## config.mk

```make
export PLATFORM = ihp-sg13g2
export DESIGN_NAME = apb3_regfile_completer
export DESIGN_NICKNAME = d
export VERILOG_FILES = /design/src/rtl/apb3_regfile_completer_pkg.sv /design/src/rtl/apb3_regfile_completer.sv
export SDC_FILE = /design/constraint.sdc
export NUM_CORES = 1
export LEC_CHECK = 0
export CAP_MARGIN = 10
export CORE_ASPECT_RATIO = 1.1
export CORE_UTILIZATION = 45
export DETAILED_ROUTE_END_ITERATION = 8
export DONT_BUFFER_PORTS = 1
export PLACE_DENSITY = 0.63
export SYNTH_ARGS = -nofsm -noshare
export SYNTH_HDL_FRONTEND = slang
export SYNTH_SLANG_ARGS = --single-unit
```

## constraint.sdc

```tcl
create_clock -name pclk -period 3.82 [get_ports pclk]
set_input_delay 0.382 -clock pclk [delete_from_list [all_inputs] [get_ports pclk]]
set_output_delay 0.382 -clock pclk [all_outputs]
set_load 0.05 [all_outputs]
```

## src/rtl/apb3_regfile_completer_pkg.sv

```systemverilog
// Shared APB3 types and helpers used by the Renode co-simulation requester and completer.
package apb3_regfile_completer_pkg;

  typedef enum logic {
    S_IDLE,
    S_ACCESS
  } state_t;

  typedef enum logic [1:0] {
    R_IDLE,
    R_SETUP,
    R_ACCESS
  } req_state_t;

  function automatic int unsigned byte_lanes(input int unsigned data_width);
    return data_width / 8;
  endfunction

endpackage

```

## src/rtl/apb3_regfile_completer.sv

```systemverilog
// APB3 completer: small register file with programmable wait states and
// pslverr on misaligned or out-of-range accesses.
module apb3_regfile_completer
  import apb3_regfile_completer_pkg::*;
#(
  parameter int unsigned AddressWidth = 20,
  parameter int unsigned DataWidth    = 32,
  parameter int unsigned RegCount     = 8,
  parameter int unsigned WaitStates   = 0
) (
  input  logic                    pclk,
  input  logic                    presetn,
  input  logic [AddressWidth-1:0] paddr,
  input  logic                    pselx,
  input  logic                    penable,
  input  logic                    pwrite,
  input  logic [DataWidth-1:0]    pwdata,
  output logic                    pready,
  output logic [DataWidth-1:0]    prdata,
  output logic                    pslverr
);

  localparam int unsigned ByteLanes = byte_lanes(DataWidth);
  localparam int unsigned OffW      = $clog2(ByteLanes);
  localparam int unsigned IdxW      = (RegCount > 1) ? $clog2(RegCount) : 1;
  localparam logic [AddressWidth-1:0] OffMask  = AddressWidth'(ByteLanes - 1);
  localparam logic [AddressWidth-1:0] RegLimit = AddressWidth'(RegCount);
  localparam logic [3:0]              WaitInit = 4'(WaitStates);

  if (!(DataWidth == 8 || DataWidth == 16 || DataWidth == 32 || DataWidth == 64)) begin : g_bad_dw
    $error("apb3_regfile_completer: DataWidth must be 8, 16, 32 or 64");
  end
  if (RegCount < 1 || RegCount > 256) begin : g_bad_rc
    $error("apb3_regfile_completer: RegCount must be 1..256");
  end
  if (WaitStates > 15) begin : g_bad_ws
    $error("apb3_regfile_completer: WaitStates must be 0..15");
  end

  state_t                  state, state_next;
  logic [3:0]              wait_cnt;
  logic [IdxW-1:0]         idx_q;
  logic                    write_q;
  logic [DataWidth-1:0]    wdata_q;
  logic                    err_q;
  logic [DataWidth-1:0]    regs [RegCount];

  logic [AddressWidth-1:0] word_addr;
  logic                    setup_err;
  logic                    setup;

  // Range check uses the full word address so upper paddr bits never alias.
  assign word_addr = paddr >> OffW;
  assign setup_err = ((paddr & OffMask) != '0) || (word_addr >= RegLimit);
  assign setup     = (state == S_IDLE) && pselx && !penable;

  always_comb begin
    state_next = state;
    pready     = 1'b0;
    unique case (state)
      S_IDLE: begin
        if (setup) state_next = S_ACCESS;
      end
      S_ACCESS: begin
        pready = (wait_cnt == '0) && pselx && penable;
        if (!pselx || pready) state_next = S_IDLE;
      end
      default: state_next = S_IDLE;
    endcase
  end

  always_ff @(posedge pclk or negedge presetn) begin
    if (!presetn) begin
      state    <= S_IDLE;
      wait_cnt <= '0;
      idx_q    <= '0;
      write_q  <= 1'b0;
      wdata_q  <= '0;
      err_q    <= 1'b0;
    end else begin
      state <= state_next;
      if (setup) begin
        idx_q    <= IdxW'(word_addr);
        write_q  <= pwrite;
        wdata_q  <= pwdata;
        err_q    <= setup_err;
        wait_cnt <= WaitInit;
      end else if (state == S_ACCESS && wait_cnt != '0) begin
        wait_cnt <= wait_cnt - 4'd1;
      end
    end
  end

  always_ff @(posedge pclk or negedge presetn) begin
    if (!presetn) begin
      for (int unsigned i = 0; i < RegCount; i++) regs[i] <= '0;
    end else if (pready && write_q && !err_q) begin
      regs[idx_q] <= wdata_q;
    end
  end

  assign prdata  = (pready && !err_q) ? regs[idx_q] : '0;
  assign pslverr = pready && err_q;

endmodule

```

### Yosys cells after proc, flatten, opt, wreduce, memory -nomap -nowiden

Cells that the tools add are included.

| operators by class | value |
|---|---|
| add/sub/neg operators | 1 |
| multipliers | 0 |
| div/mod/pow operators | 0 |
| magnitude comparators | 3 |
| eq/ne operators | 0 |
| shift-type cells | 0 |
| multiplexer cells | 13 |
| bitwise operators | 2 |
| reductions and logical operators | 19 |

Operators with widths:

| kind | number |
|---|---|
| 256-bit bitwise mux | 1 |
| 32-bit 2-to-1 mux | 4 |
| 32-bit binary-select mux with 3-bit select | 1 |
| 32-bit demux with 3-bit select | 1 |
| 20-bit nonzero test | 1 |
| 18-bit by 4-bit >= comparator with 1-bit output (second input constant) | 1 |
| 1-bit logical AND | 10 |
| 4-bit 2-to-1 mux | 2 |
| 4-bit >= comparator (second input constant) | 1 |
| 4-bit logical NOT | 1 |
| 4-bit by 1-bit less-than comparator with 1-bit output (second input constant) | 1 |
| 3-bit inverter with 4-bit output | 1 |
| 4-bit nonzero test | 1 |
| 4-bit by 1-bit subtractor with 4-bit output (second input constant) | 1 |
| 1-bit logical NOT | 3 |
| 1-bit 2-to-1 mux | 3 |
| 1-bit logical OR | 2 |
| 1-bit one-hot mux with 2 select lines | 1 |
| 2-bit nonzero test | 1 |
| 1-bit inverter | 1 |

| storage, ports and cells | value |
|---|---|
| register bits | 298 |
| bits in latches | 0 |
| memory bits (writable) | 0 |
| bits in read-only memories | 0 |
| input port bits | 57 |
| output and inout bits | 34 |
| memories kept | 0 |

### Longest topological paths before layout

Gate-level depths: netlist (run 1).

| depth | value |
|---|---|
| depth in word-level cells | 6 |
| mapped depth | 8 |
| depth with buffers taken out | 4 |

### Worst setup path after synthesis (run 1)

No wires, ideal clock.

| timing path | value |
|---|---|
| path kind | input-to-output |
| start | in pselx |
| end | out prdata[18] |
| arrival | 1.367 ns |
| required time | 3.438 ns |
| slack | 2.071 ns |
| cell stages on the path | 6 |
| path buffers | 2 |
| path through | and3_2 > and2_1 > buf_8 > nand2b_1 > buf_1 > nor3_1 |

| between the ends | value |
|---|---|
| cells in the longest elaborated chain, start to end | 5 |

Ends and longest elaborated chain:

| item | line | source |
|---|---|---|
| start, declared | apb3_regfile_completer.sv:14 | `input logic pselx,` |
| 1-bit logical AND (2 in series) | apb3_regfile_completer.sv:65 | `pready = (wait_cnt == '0) && pselx && penable;` |
| 1-bit 2-to-1 mux | apb3_regfile_completer.sv:60 | `unique case (state)` |
| via pready | apb3_regfile_completer.sv:18 | `output logic pready,` |
| 1-bit logical AND | apb3_regfile_completer.sv:102 | `assign prdata = (pready && !err_q) ? regs[idx_q] : '0;` |
| 32-bit 2-to-1 mux | apb3_regfile_completer.sv:102 |  |
| end, declared | apb3_regfile_completer.sv:19 | `output logic [DataWidth-1:0] prdata,` |

The timed path passes the listed nets, and every way through them passes these cells.

### Final worst setup path (run 1)

| timing path | value |
|---|---|
| start | reg wait_cnt[1] |
| end | out prdata[17] |

| between the ends | value |
|---|---|
| cells in the longest elaborated chain, start to end | 6 |

Ends and longest elaborated chain:

| item | line | source |
|---|---|---|
| start, declared | apb3_regfile_completer.sv:41 | `logic [3:0] wait_cnt;` |
| start signal, assigned | apb3_regfile_completer.sv:87 | `wait_cnt <= WaitInit;` |
| start signal, assigned | apb3_regfile_completer.sv:89 | `wait_cnt <= wait_cnt - 4'd1;` |
| 4-bit logical NOT | apb3_regfile_completer.sv:65 |  |
| 1-bit logical AND (2 in series) | apb3_regfile_completer.sv:65 |  |
| 1-bit 2-to-1 mux | apb3_regfile_completer.sv:60 |  |
| via pready | apb3_regfile_completer.sv:18 |  |
| 1-bit logical AND | apb3_regfile_completer.sv:102 |  |
| 32-bit 2-to-1 mux | apb3_regfile_completer.sv:102 |  |

The timed path passes the listed nets, and every way through them passes these cells.

==> metrics.txt, run 1 <==
pins over their slew limit=0; # Post-CTS Setup Buffers=0; HPWL after DPL=31300 um; Clk pin slew, worst setup/hold paths=30 ps; DRC=0; Hold/Removal Path Class=input port to flip-flop; DRC violation total after the first TritonRoute iteration=351; cells along the critical path=nor4_2 -> and2_1 -> nand2b_1 -> buf_1 -> buf_1 -> a21oi_1; CTS tree=built; sequential-to-total area share from yosys stat=57.0%; initial core utilization=45.9%; Ys Warns=1; Cell Area, Synth=0.0256 mm2; largest net degree at the start of global routing=299; cell mode on critical path=buf_1; crit-path max FO=8; nature of the critical path startpoint=flip-flop; count of clock tree sinks=298; Syn Inst Count=1011; H-tree depth=3; Ports=91; Worst path max stage delay=470 ps; slowest stage cell, crit path=a21oi_1; clock skew=10.5 ps; clk root buf=buf_8; Worst EP required=3440 ps; routability cong.=0.494; Area growth syn-to-layout=4.91%; num rows=65; PwrDens=286 mW/mm2; Worst-Skew Late Latency=310 ps; status=finished, final reports clean; max cap viols=0; Yosys reg bits=298; syn_nets=1068; # fillers=2954; CP arrival=2410 ps; Longest Clk Path Bufs=3; Die ar.=0.0749 mm2; Final Hold Vio Count=0; Power Total=0.00770 W; Vias/cell=7.44; LEAKAGE=2000 nW; fin util=48.2%; Post-Route WL=46300 um; Final #Nets=1131; post-synth cell types=31; initial antenna violation count=0; Slew headroom=68.3%; CTS buffer count=47; share of layout cells above drive strength 1=5.21%; post-route clock period utilization=73.1%; WS Path Type=flip-flop to primary output; max-fanout violation count=0; hold_ws=160 ps; RSZ-0062 raised after global routing=no; first-pass GRT wire length=69200 um; Die Height=285 um; Worst IR Drop VDD=4870 uV; vias in the first global route=8985; TNS Setup=0 ps; # resized after CTS=0; Antenna Nets Post-Route=0; Hold Buf Count CTS=0; post-route design area=0.0269 mm2; diode count=0; Cell Area, Placed=0.0248 mm2; Std-Cell Core Area=0.0558 mm2; final setup violating endpoints=0; fmax=358 MHz; Syn Area/Cell=25.3 um2; GRT Total Usage=8.11%; Slew @ Worst Pin=795 ps; Tap Cells=0; drt first pass iters=4; WL per Instance=43.1 um; GRT overflow=0; total via count in the routed design=8002; crit end category=primary output; Die X=262 um; Port Buffers=0; shortest period the worst path allows=2790 ps
-- state kept, by name, indices dropped and copies added (netlist names) --
signal	flops
regs	256
wdata_q	32
wait_cnt	4
idx_q	3
err_q	1
state	1
write_q	1
-- cell usage after synthesis --
cell | instances | area share [%]
buf_4 | 2 | 0.11
mux4_1 | 16 | 2.4
nand3b_1 | 2 | 0.099
nor3_1 | 3 | 0.11
nand4_1 | 1 | 0.042
nor2b_1 | 10 | 0.35
inv_1 | 7 | 0.15
mux2_1 | 347 | 25
nor4_1 | 6 | 0.25
nand3_1 | 10 | 0.35
and4_1 | 7 | 0.40
buf_2 | 21 | 0.74
or2_1 | 3 | 0.11
nand2_2 | 3 | 0.13
buf_8 | 18 | 1.7
o21ai_1 | 15 | 0.53
a21o_1 | 10 | 0.50
a21oi_1 | 45 | 1.6
and3_2 | 1 | 0.050
and3_1 | 9 | 0.45
nand2_1 | 26 | 0.74
nand2b_1 | 16 | 0.57
nor4_2 | 1 | 0.085
dfrbpq_1 | 298 | 57
buf_16 | 15 | 2.7
xnor2_1 | 2 | 0.11
and2_1 | 8 | 0.28
a221oi_1 | 21 | 1.2
nor2_1 | 15 | 0.42
a22oi_1 | 22 | 0.93
buf_1 | 51 | 1.4
-- layout make-up --
class	count	area, um2	area share [%]
Inverter	7	38.1	0.142
Multi-Input combinational cell	599	9290	34.6
Timing Repair Buffer	121	880	3.27
Sequential cell	298	14600	54.3
Clock buffer	50	2070	7.71
-- logic make-up after synthesis --
logic type / share of synthesized area, %
muxes: 27.0
and+or+nand+nor: 4.43
buffers and inverters: 6.76
DFF: 57.0
AOI/OAI and AO/OA: 4.74
xor gates and xnor gates: 0.113
-- routing by layer --
layer / GRT usage [%] / wire length (um) / vias to the layer above / part of all wire, %
Metal5: 0 / 1 / - / 0.0022
Metal4: 0.0289 / 477 / 2 / 1.0
Metal3: 13.9 / 22400 / 59 / 48
Metal2: 19.0 / 23500 / 3910 / 51
Metal1: - / - / 4031 / -
-- critical path, delay by kind of cell (launching register included) --
kind	cells	cell delay, ps
AO/OA/AOI/OAI	1	470
flip-flops	1	210
AND/OR/NAND/NOR	3	930
buffers and inverters	2	480
-- placed cells by master, fill, tap and decap left out, types with 8 or more instances in the layout --
cell        n
a21o_1     10
a21oi_1    45
a221oi_1   21
a22oi_1    22
and2_1      8
and3_1      9
buf_1     120
buf_16     41
buf_8       9
dfrbpq_1  298
mux2_1    347
mux4_1     16
nand2_1    26
nand2b_1   16
nand3_1    10
nor2_1     15
nor2b_1    10
o21ai_1    15
-- through the flow --
stage | instances | setup WS [ps]
finish | 1075 | 1030
global route | 1075 | 785
CTS | 1075 | 966
detailed placement | 1025 | 1290
global placement | 1025 | 1340
floorplan | 1011 | 2070
-- path summary, 6_finish.rpt --
check / startpoint / to / slack [ps] / cells after the start
min: pselx / state$_DFF_PN0_ / 160 / 1
min in group asynchronous: presetn / state$_DFF_PN0_ / 240 / 0
min reg2reg: wait_cnt[3]$_DFFE_PN0P_ / wait_cnt[3]$_DFFE_PN0P_ / 280 / 2
max reg2reg: wait_cnt[1]$_DFFE_PN0P_ / regs[216]$_DFFE_PN0P_ / 1660 / 6
max: wait_cnt[1]$_DFFE_PN0P_ / prdata[17] / 1030 / 6
max in group asynchronous: presetn / regs[36]$_DFFE_PN0P_ / 3030 / 0
-- power breakdown --
group / switching [W] / internal (W)
combinational: 0.000368 / 0.000265
clock: 0.000923 / 0.00173
sequential: 0.0000441 / 0.00437
(Power assumes the default switching activity.)
==> run 2, diff against run 1 <==
--- a/config.mk
+++ b/config.mk
@@ -10,7 +10,7 @@
 export CORE_UTILIZATION = 45
 export DETAILED_ROUTE_END_ITERATION = 8
 export DONT_BUFFER_PORTS = 1
-export PLACE_DENSITY = 0.63
+export PLACE_DENSITY = 0.66
 export SYNTH_ARGS = -nofsm -noshare
 export SYNTH_HDL_FRONTEND = slang
 export SYNTH_SLANG_ARGS = --single-unit
==> constraint.sdc (replaced) <==
create_clock -name pclk -period 2.4 [get_ports pclk]
set_input_delay 0.24 -clock pclk [delete_from_list [all_inputs] [get_ports pclk]]
set_output_delay 0.24 -clock pclk [all_outputs]
set_load 0.05 [all_outputs]
==> run 2 against run 1 <==
Clock skew shrank 1.9 ps. Setup slack got worse by 830 ps. Die area stayed put. Critical path depth unchanged. Hold slack lost 120 ps. Global-route usage down 0.057 points. Core utilization grew 1.3 points. First-iteration DRC count rose by 11%. Sequential cell count unchanged. Highest routed layer unchanged. Register-to-register slack worse by 1300 ps. Combinational power is 61% higher. Non-clock buffer count rose by 47.
==> metrics.txt, run 2 (synthesized netlist as in run 1, its figures left out) <==
nature of the critical path startpoint=flip-flop; worst path bufs/invs=2; final setup violating endpoints=0; Worst-Skew Late Latency=300 ps; Tap Cells=0; Slew @ Worst Pin=467 ps; Antenna Nets Post-Route=0; Hold/Removal Path Class=input port to flip-flop; RSZ-0062 raised after global routing=no; Die Height=285 um; Setup crit start=wait_cnt[1]$_DFFE_PN0P_; Worst IR Drop VDD=4890 uV; Area growth syn-to-layout=7.81%; hold path start=paddr[4]; reg2reg start=wait_cnt[1]$_DFFE_PN0P_; HPWL after DPL=31500 um; crit-path max FO=8; Die ar.=0.0749 mm2; commonest non-fill, non-tap cell in the layout=mux2_1; CP arrival=1960 ps; Ports=91; most frequent cells in the layout=347 x mux2_1, 298 x dfrbpq_1, 129 x buf_1; largest net degree at the start of global routing=299; share of layout cells above drive strength 1=8.38%; PwrDens=443 mW/mm2; initial antenna violation count=0; Longest Clk Path Bufs=3; post-route clock period utilization=91.6%; clk root buf=buf_8; DRC violation total after the first TritonRoute iteration=390; num rows=65; TNS Setup=0 ps; DRC=0; crit end category=primary output; Worst path max stage delay=330 ps; WS Path Type=flip-flop to primary output; Final #Nets=1178; crit-path leading delay family=simple AND/OR/NAND/NOR gates; initial core utilization=45.9%; Worst EP required=2160 ps; diode count=0; CTS tree=built; total via count in the routed design=8141; routability cong.=0.488; max-fanout violation count=0; Port Buffers=0; Largest regs=regs x256, wdata_q x32, wait_cnt x4; max cap viols=0; fin util=49.5%; GRT Total Usage=8.05%; drt first pass iters=4; shortest period the worst path allows=2200 ps; Post-Route WL=46000 um; Largest register FFs=256; status=finished, final reports clean; CTS buffer count=47; cells along the critical path=nor4_2 -> and2_1 -> nand2b_1 -> buf_1 -> a21oi_1 -> buf_4; clock skew=8.60 ps; Slew headroom=81.4%; Final Hold Vio Count=0; fmax=455 MHz; slowest stage cell, crit path=nand2b_1; WL per Instance=41.0 um; GRT overflow=0; LEAKAGE=1970 nW; H-tree depth=3; Top reg by flops=regs; Die X=262 um; first-pass GRT wire length=69300 um; pins over their slew limit=0; # Post-CTS Setup Buffers=0; count of clock tree sinks=298; Clk pin slew, worst setup/hold paths=30 ps; Vias/cell=7.26; vias in the first global route=8986; # fillers=2904; Std-Cell Core Area=0.0558 mm2
[run 2: cell types whose count changed in the layout (fill, tap and decap cells not counted)]
cell | before | now
buf_4 | 0 | 6
buf_8 | 9 | 29
dlygate4sd3_1 | 0 | 1
nor2b_2 | 0 | 1
buf_2 | 1 | 12
nor2b_1 | 10 | 9
buf_1 | 120 | 129
[run 2: path summary, 6_finish.rpt]
check | to | depth (start not counted) | slack [ps]
worst max-delay path | prdata[31] | 6 | 200
worst min-delay path | idx_q[2]$_DFFE_PN0P_ | 2 | 40
worst max register to register | regs[137]$_DFFE_PN0P_ | 6 | 380
worst min register to register | wait_cnt[3]$_DFFE_PN0P_ | 2 | 290
max in group asynchronous | write_q$_DFFE_PN0P_ | 0 | 2090
min in group asynchronous | wdata_q[18]$_DFFE_PN0P_ | 0 | 90
[run 2: stage by stage]
| stage | std cells | cell area, um2 | power [W] | worst slack (ps) | hold WS [ps] |
|---|---|---|---|---|---|
| 4_1_cts | 1122 | 27600 | 0.0123 | 47.8 | 14.7 |
| 6_report | 1122 | 27600 | 0.0122 | 203 | 44.5 |
| 2_1_floorplan | 1011 | 25600 | 0.00784 | 861 | 264 |
| 3_3_place_gp | 1071 | 25500 | 0.00809 | 392 | 285 |
| 5_1_grt | 1122 | 27600 | 0.0126 | 0.540 | 10.7 |
| 3_5_place_dp | 1071 | 25500 | 0.00810 | 371 | 285 |
[run 2: layout make-up]
type | instances | area, um2 | area share, %
inverter | 7 | 38.1 | 0.138
sequential | 298 | 14600 | 52.9
multi-input combinational | 599 | 9290 | 33.6
clock buffer | 50 | 2070 | 7.50
timing repair buffer | 168 | 1620 | 5.87
[run 2: worst register-to-register path, delay by kind of cell, from the launching register on]
family,cells,stage delay (ps)
buffers and inverters,2,640
multiplexers,1,230
AND/OR/NAND/NOR,3,820
flip-flops,1,210
[run 2: per-layer routing]
layer	wire length [um]	global-route usage [%]	vias to the layer above
Metal5	5	0	-
Metal4	854	0.0635	2
Metal3	22300	14.0	100
Metal2	22900	18.6	3920
Metal1	-	-	4119
[run 2: what timing repair did]
item	4_1_cts	5_1_grt
hold buffers	1	0
endpoints found under the setup margin	0	1
hold endpoints to repair	1	0
gates resized for setup	0	1
[run 2: power breakdown]
group	total, W	switching (W)	internal [W]
Combinational	0.00102	0.000588	0.000429
Sequential	0.00703	0.0000747	0.00695
Clock	0.00420	0.00145	0.00275
==> run 3, diff against run 2 <==
--- a/config.mk
+++ b/config.mk
@@ -5,12 +5,13 @@
 export SDC_FILE = /design/constraint.sdc
 export NUM_CORES = 1
 export LEC_CHECK = 0
+export ABC_CLOCK_PERIOD_IN_PS = 2400
 export CAP_MARGIN = 10
 export CORE_ASPECT_RATIO = 1.1
-export CORE_UTILIZATION = 45
+export CORE_UTILIZATION = 56
 export DETAILED_ROUTE_END_ITERATION = 8
 export DONT_BUFFER_PORTS = 1
-export PLACE_DENSITY = 0.66
+export PLACE_DENSITY = 0.79
 export SYNTH_ARGS = -nofsm -noshare
 export SYNTH_HDL_FRONTEND = slang
 export SYNTH_SLANG_ARGS = --single-unit
==> run 3 against run 2 <==
Critical path depth rose by 1. Design area fell by 1.2%. Clock-buffer cell count did not move.
==> metrics.txt, run 3 (synthesized netlist as in run 1, its figures left out) <==
Setup crit start=idx_q[0]$_DFFE_PN0P_; Final #Nets=1177; count of clock tree sinks=298; max-fanout violation count=0; cell mode on critical path=buf_1; most frequent cells in the layout=347 x mux2_1, 298 x dfrbpq_1, 144 x buf_1; routability cong.=0.479; Slew headroom=79.4%; H-tree depth=3; fmax=455 MHz; slowest stage cell, crit path=dfrbpq_1; crit-path max FO=7; CTS buffer count=47; share of layout cells above drive strength 1=6.96%; pins over their slew limit=0; Post-Route WL=44000 um; Cells after DPL=1070; Metal4 WL=745 um; max cap viols=0; Final Hold Vio Count=0; Vias/cell=7.37; Antenna Nets Post-Route=0; Area growth syn-to-layout=6.47%; cells along the critical path=buf_1 -> buf_1 -> buf_1 -> mux2_1 -> a221oi_1 -> a21oi_1 -> buf_1; status=finished, final reports clean; Clk pin slew, worst setup/hold paths=30 ps; LEAKAGE=1290 nW; Crit Reg-Reg Endpoint=regs[109]$_DFFE_PN0P_; Largest register FFs=256; Std-Cell Core Area=0.0446 mm2; fin util=61.1%; vias in the first global route=9030; CTS tree=built; worst path bufs/invs=4; DR top layer=Metal4; Die Height=259 um; first-pass GRT wire length=67500 um; worst setup margin=203 ps; Die ar.=0.0620 mm2; Metal3 routed WL=20200 um; PwrDens=447 mW/mm2; WS Path Type=flip-flop to primary output; shortest period the worst path allows=2200 ps; WL per Instance=39.3 um; HPWL after DPL=30200 um; diode count=0; # Post-CTS Setup Buffers=0; crit end category=primary output; Crit path depth=7; num rows=58; Largest regs=regs x256, wdata_q x32, wait_cnt x4; clock skew=6.27 ps; CP arrival=1960 ps; Worst-Skew Late Latency=310 ps; hold_ws=60.9 ps; drt first pass iters=4; GRT Total Usage=9.30%; clk root buf=buf_8; post-route clock period utilization=91.5%; Worst path max stage delay=290 ps; Worst IR Drop VDD=5660 uV; initial core utilization=57.4%; Worst EP required=2160 ps; nature of the critical path startpoint=flip-flop; initial antenna violation count=0; Top reg by flops=regs; Non-Filler Instances=1121; final setup violating endpoints=0; setup slack after placement=483 ps; TNS Setup=0 ps; Port Buffers=0; Longest Clk Path Bufs=3; commonest non-fill, non-tap cell in the layout=mux2_1; Tap Cells=0; Worst Hold Depth=1; capture point of the worst path=prdata[3]; Slew @ Worst Pin=517 ps; Hold/Removal Path Class=input port to flip-flop; reg2reg start=idx_q[0]$_DFFE_PN0P_; Metal2 wire length=23000 um; GRT overflow=0; total via count in the routed design=8265; DRC violation total after the first TritonRoute iteration=520; Worst Reg-to-Reg Cells=6; crit-path leading delay family=buffers and inverters; DRC=0; Ports=91; Die X=239 um; r2r setup slk=580 ps; largest net degree at the start of global routing=299; RSZ-0062 raised after global routing=no
-- run 3: power breakdown --
part           total, W  internal, W  switching (W)
clock network   0.00416      0.00275        0.00141
registers       0.00703      0.00695      0.0000763
logic           0.00100     0.000428       0.000573
total            0.0122       0.0101        0.00206
-- run 3: repair_timing --
| item | 4_1_cts | 5_1_grt |
|---|---|---|
| endpoints found under the setup margin | 0 | 1 |
| endpoints found under the hold margin | 0 | 1 |
| hold buffers | 0 | 1 |
| gates resized for setup | 0 | 1 |
-- run 3: final cells by class --
cell class                      count  area (um2)
Clock buffer                       50        2070
Fill cell                        2029       17300
Inverter                            7        38.1
Multi-Input combinational cell    599        9290
Sequential cell                   298       14600
Timing Repair Buffer              167        1280
-- run 3: per-layer routing --
metal	track usage, %	up-vias
Metal1	-	4125
Metal2	22.5	4009
Metal3	15.2	131
Metal4	0.252	0
Metal5	0	-
-- run 3: per-stage QoR --
step / instance area [um2] / power [W]
detailed placement: 25200 / 0.00808
CTS: 27300 / 0.0122
finish: 27300 / 0.0122
floorplan: 25600 / 0.00784
global route: 27300 / 0.0125
global placement: 25200 / 0.00806
-- run 3: worst min path at each step --
stage | start | to | slack [ps]
2_1_floorplan | wait_cnt[3]$_DFFE_PN0P_ | wait_cnt[3]$_DFFE_PN0P_ | 260
3_3_place_gp | wait_cnt[3]$_DFFE_PN0P_ | wait_cnt[3]$_DFFE_PN0P_ | 280
3_5_place_dp | wait_cnt[3]$_DFFE_PN0P_ | wait_cnt[3]$_DFFE_PN0P_ | 280
4_1_cts | pselx | state$_DFF_PN0_ | 1
5_1_grt | pwdata[20] | wdata_q[20]$_DFFE_PN0P_ | 30
6_report | pwdata[15] | wdata_q[15]$_DFFE_PN0P_ | 60
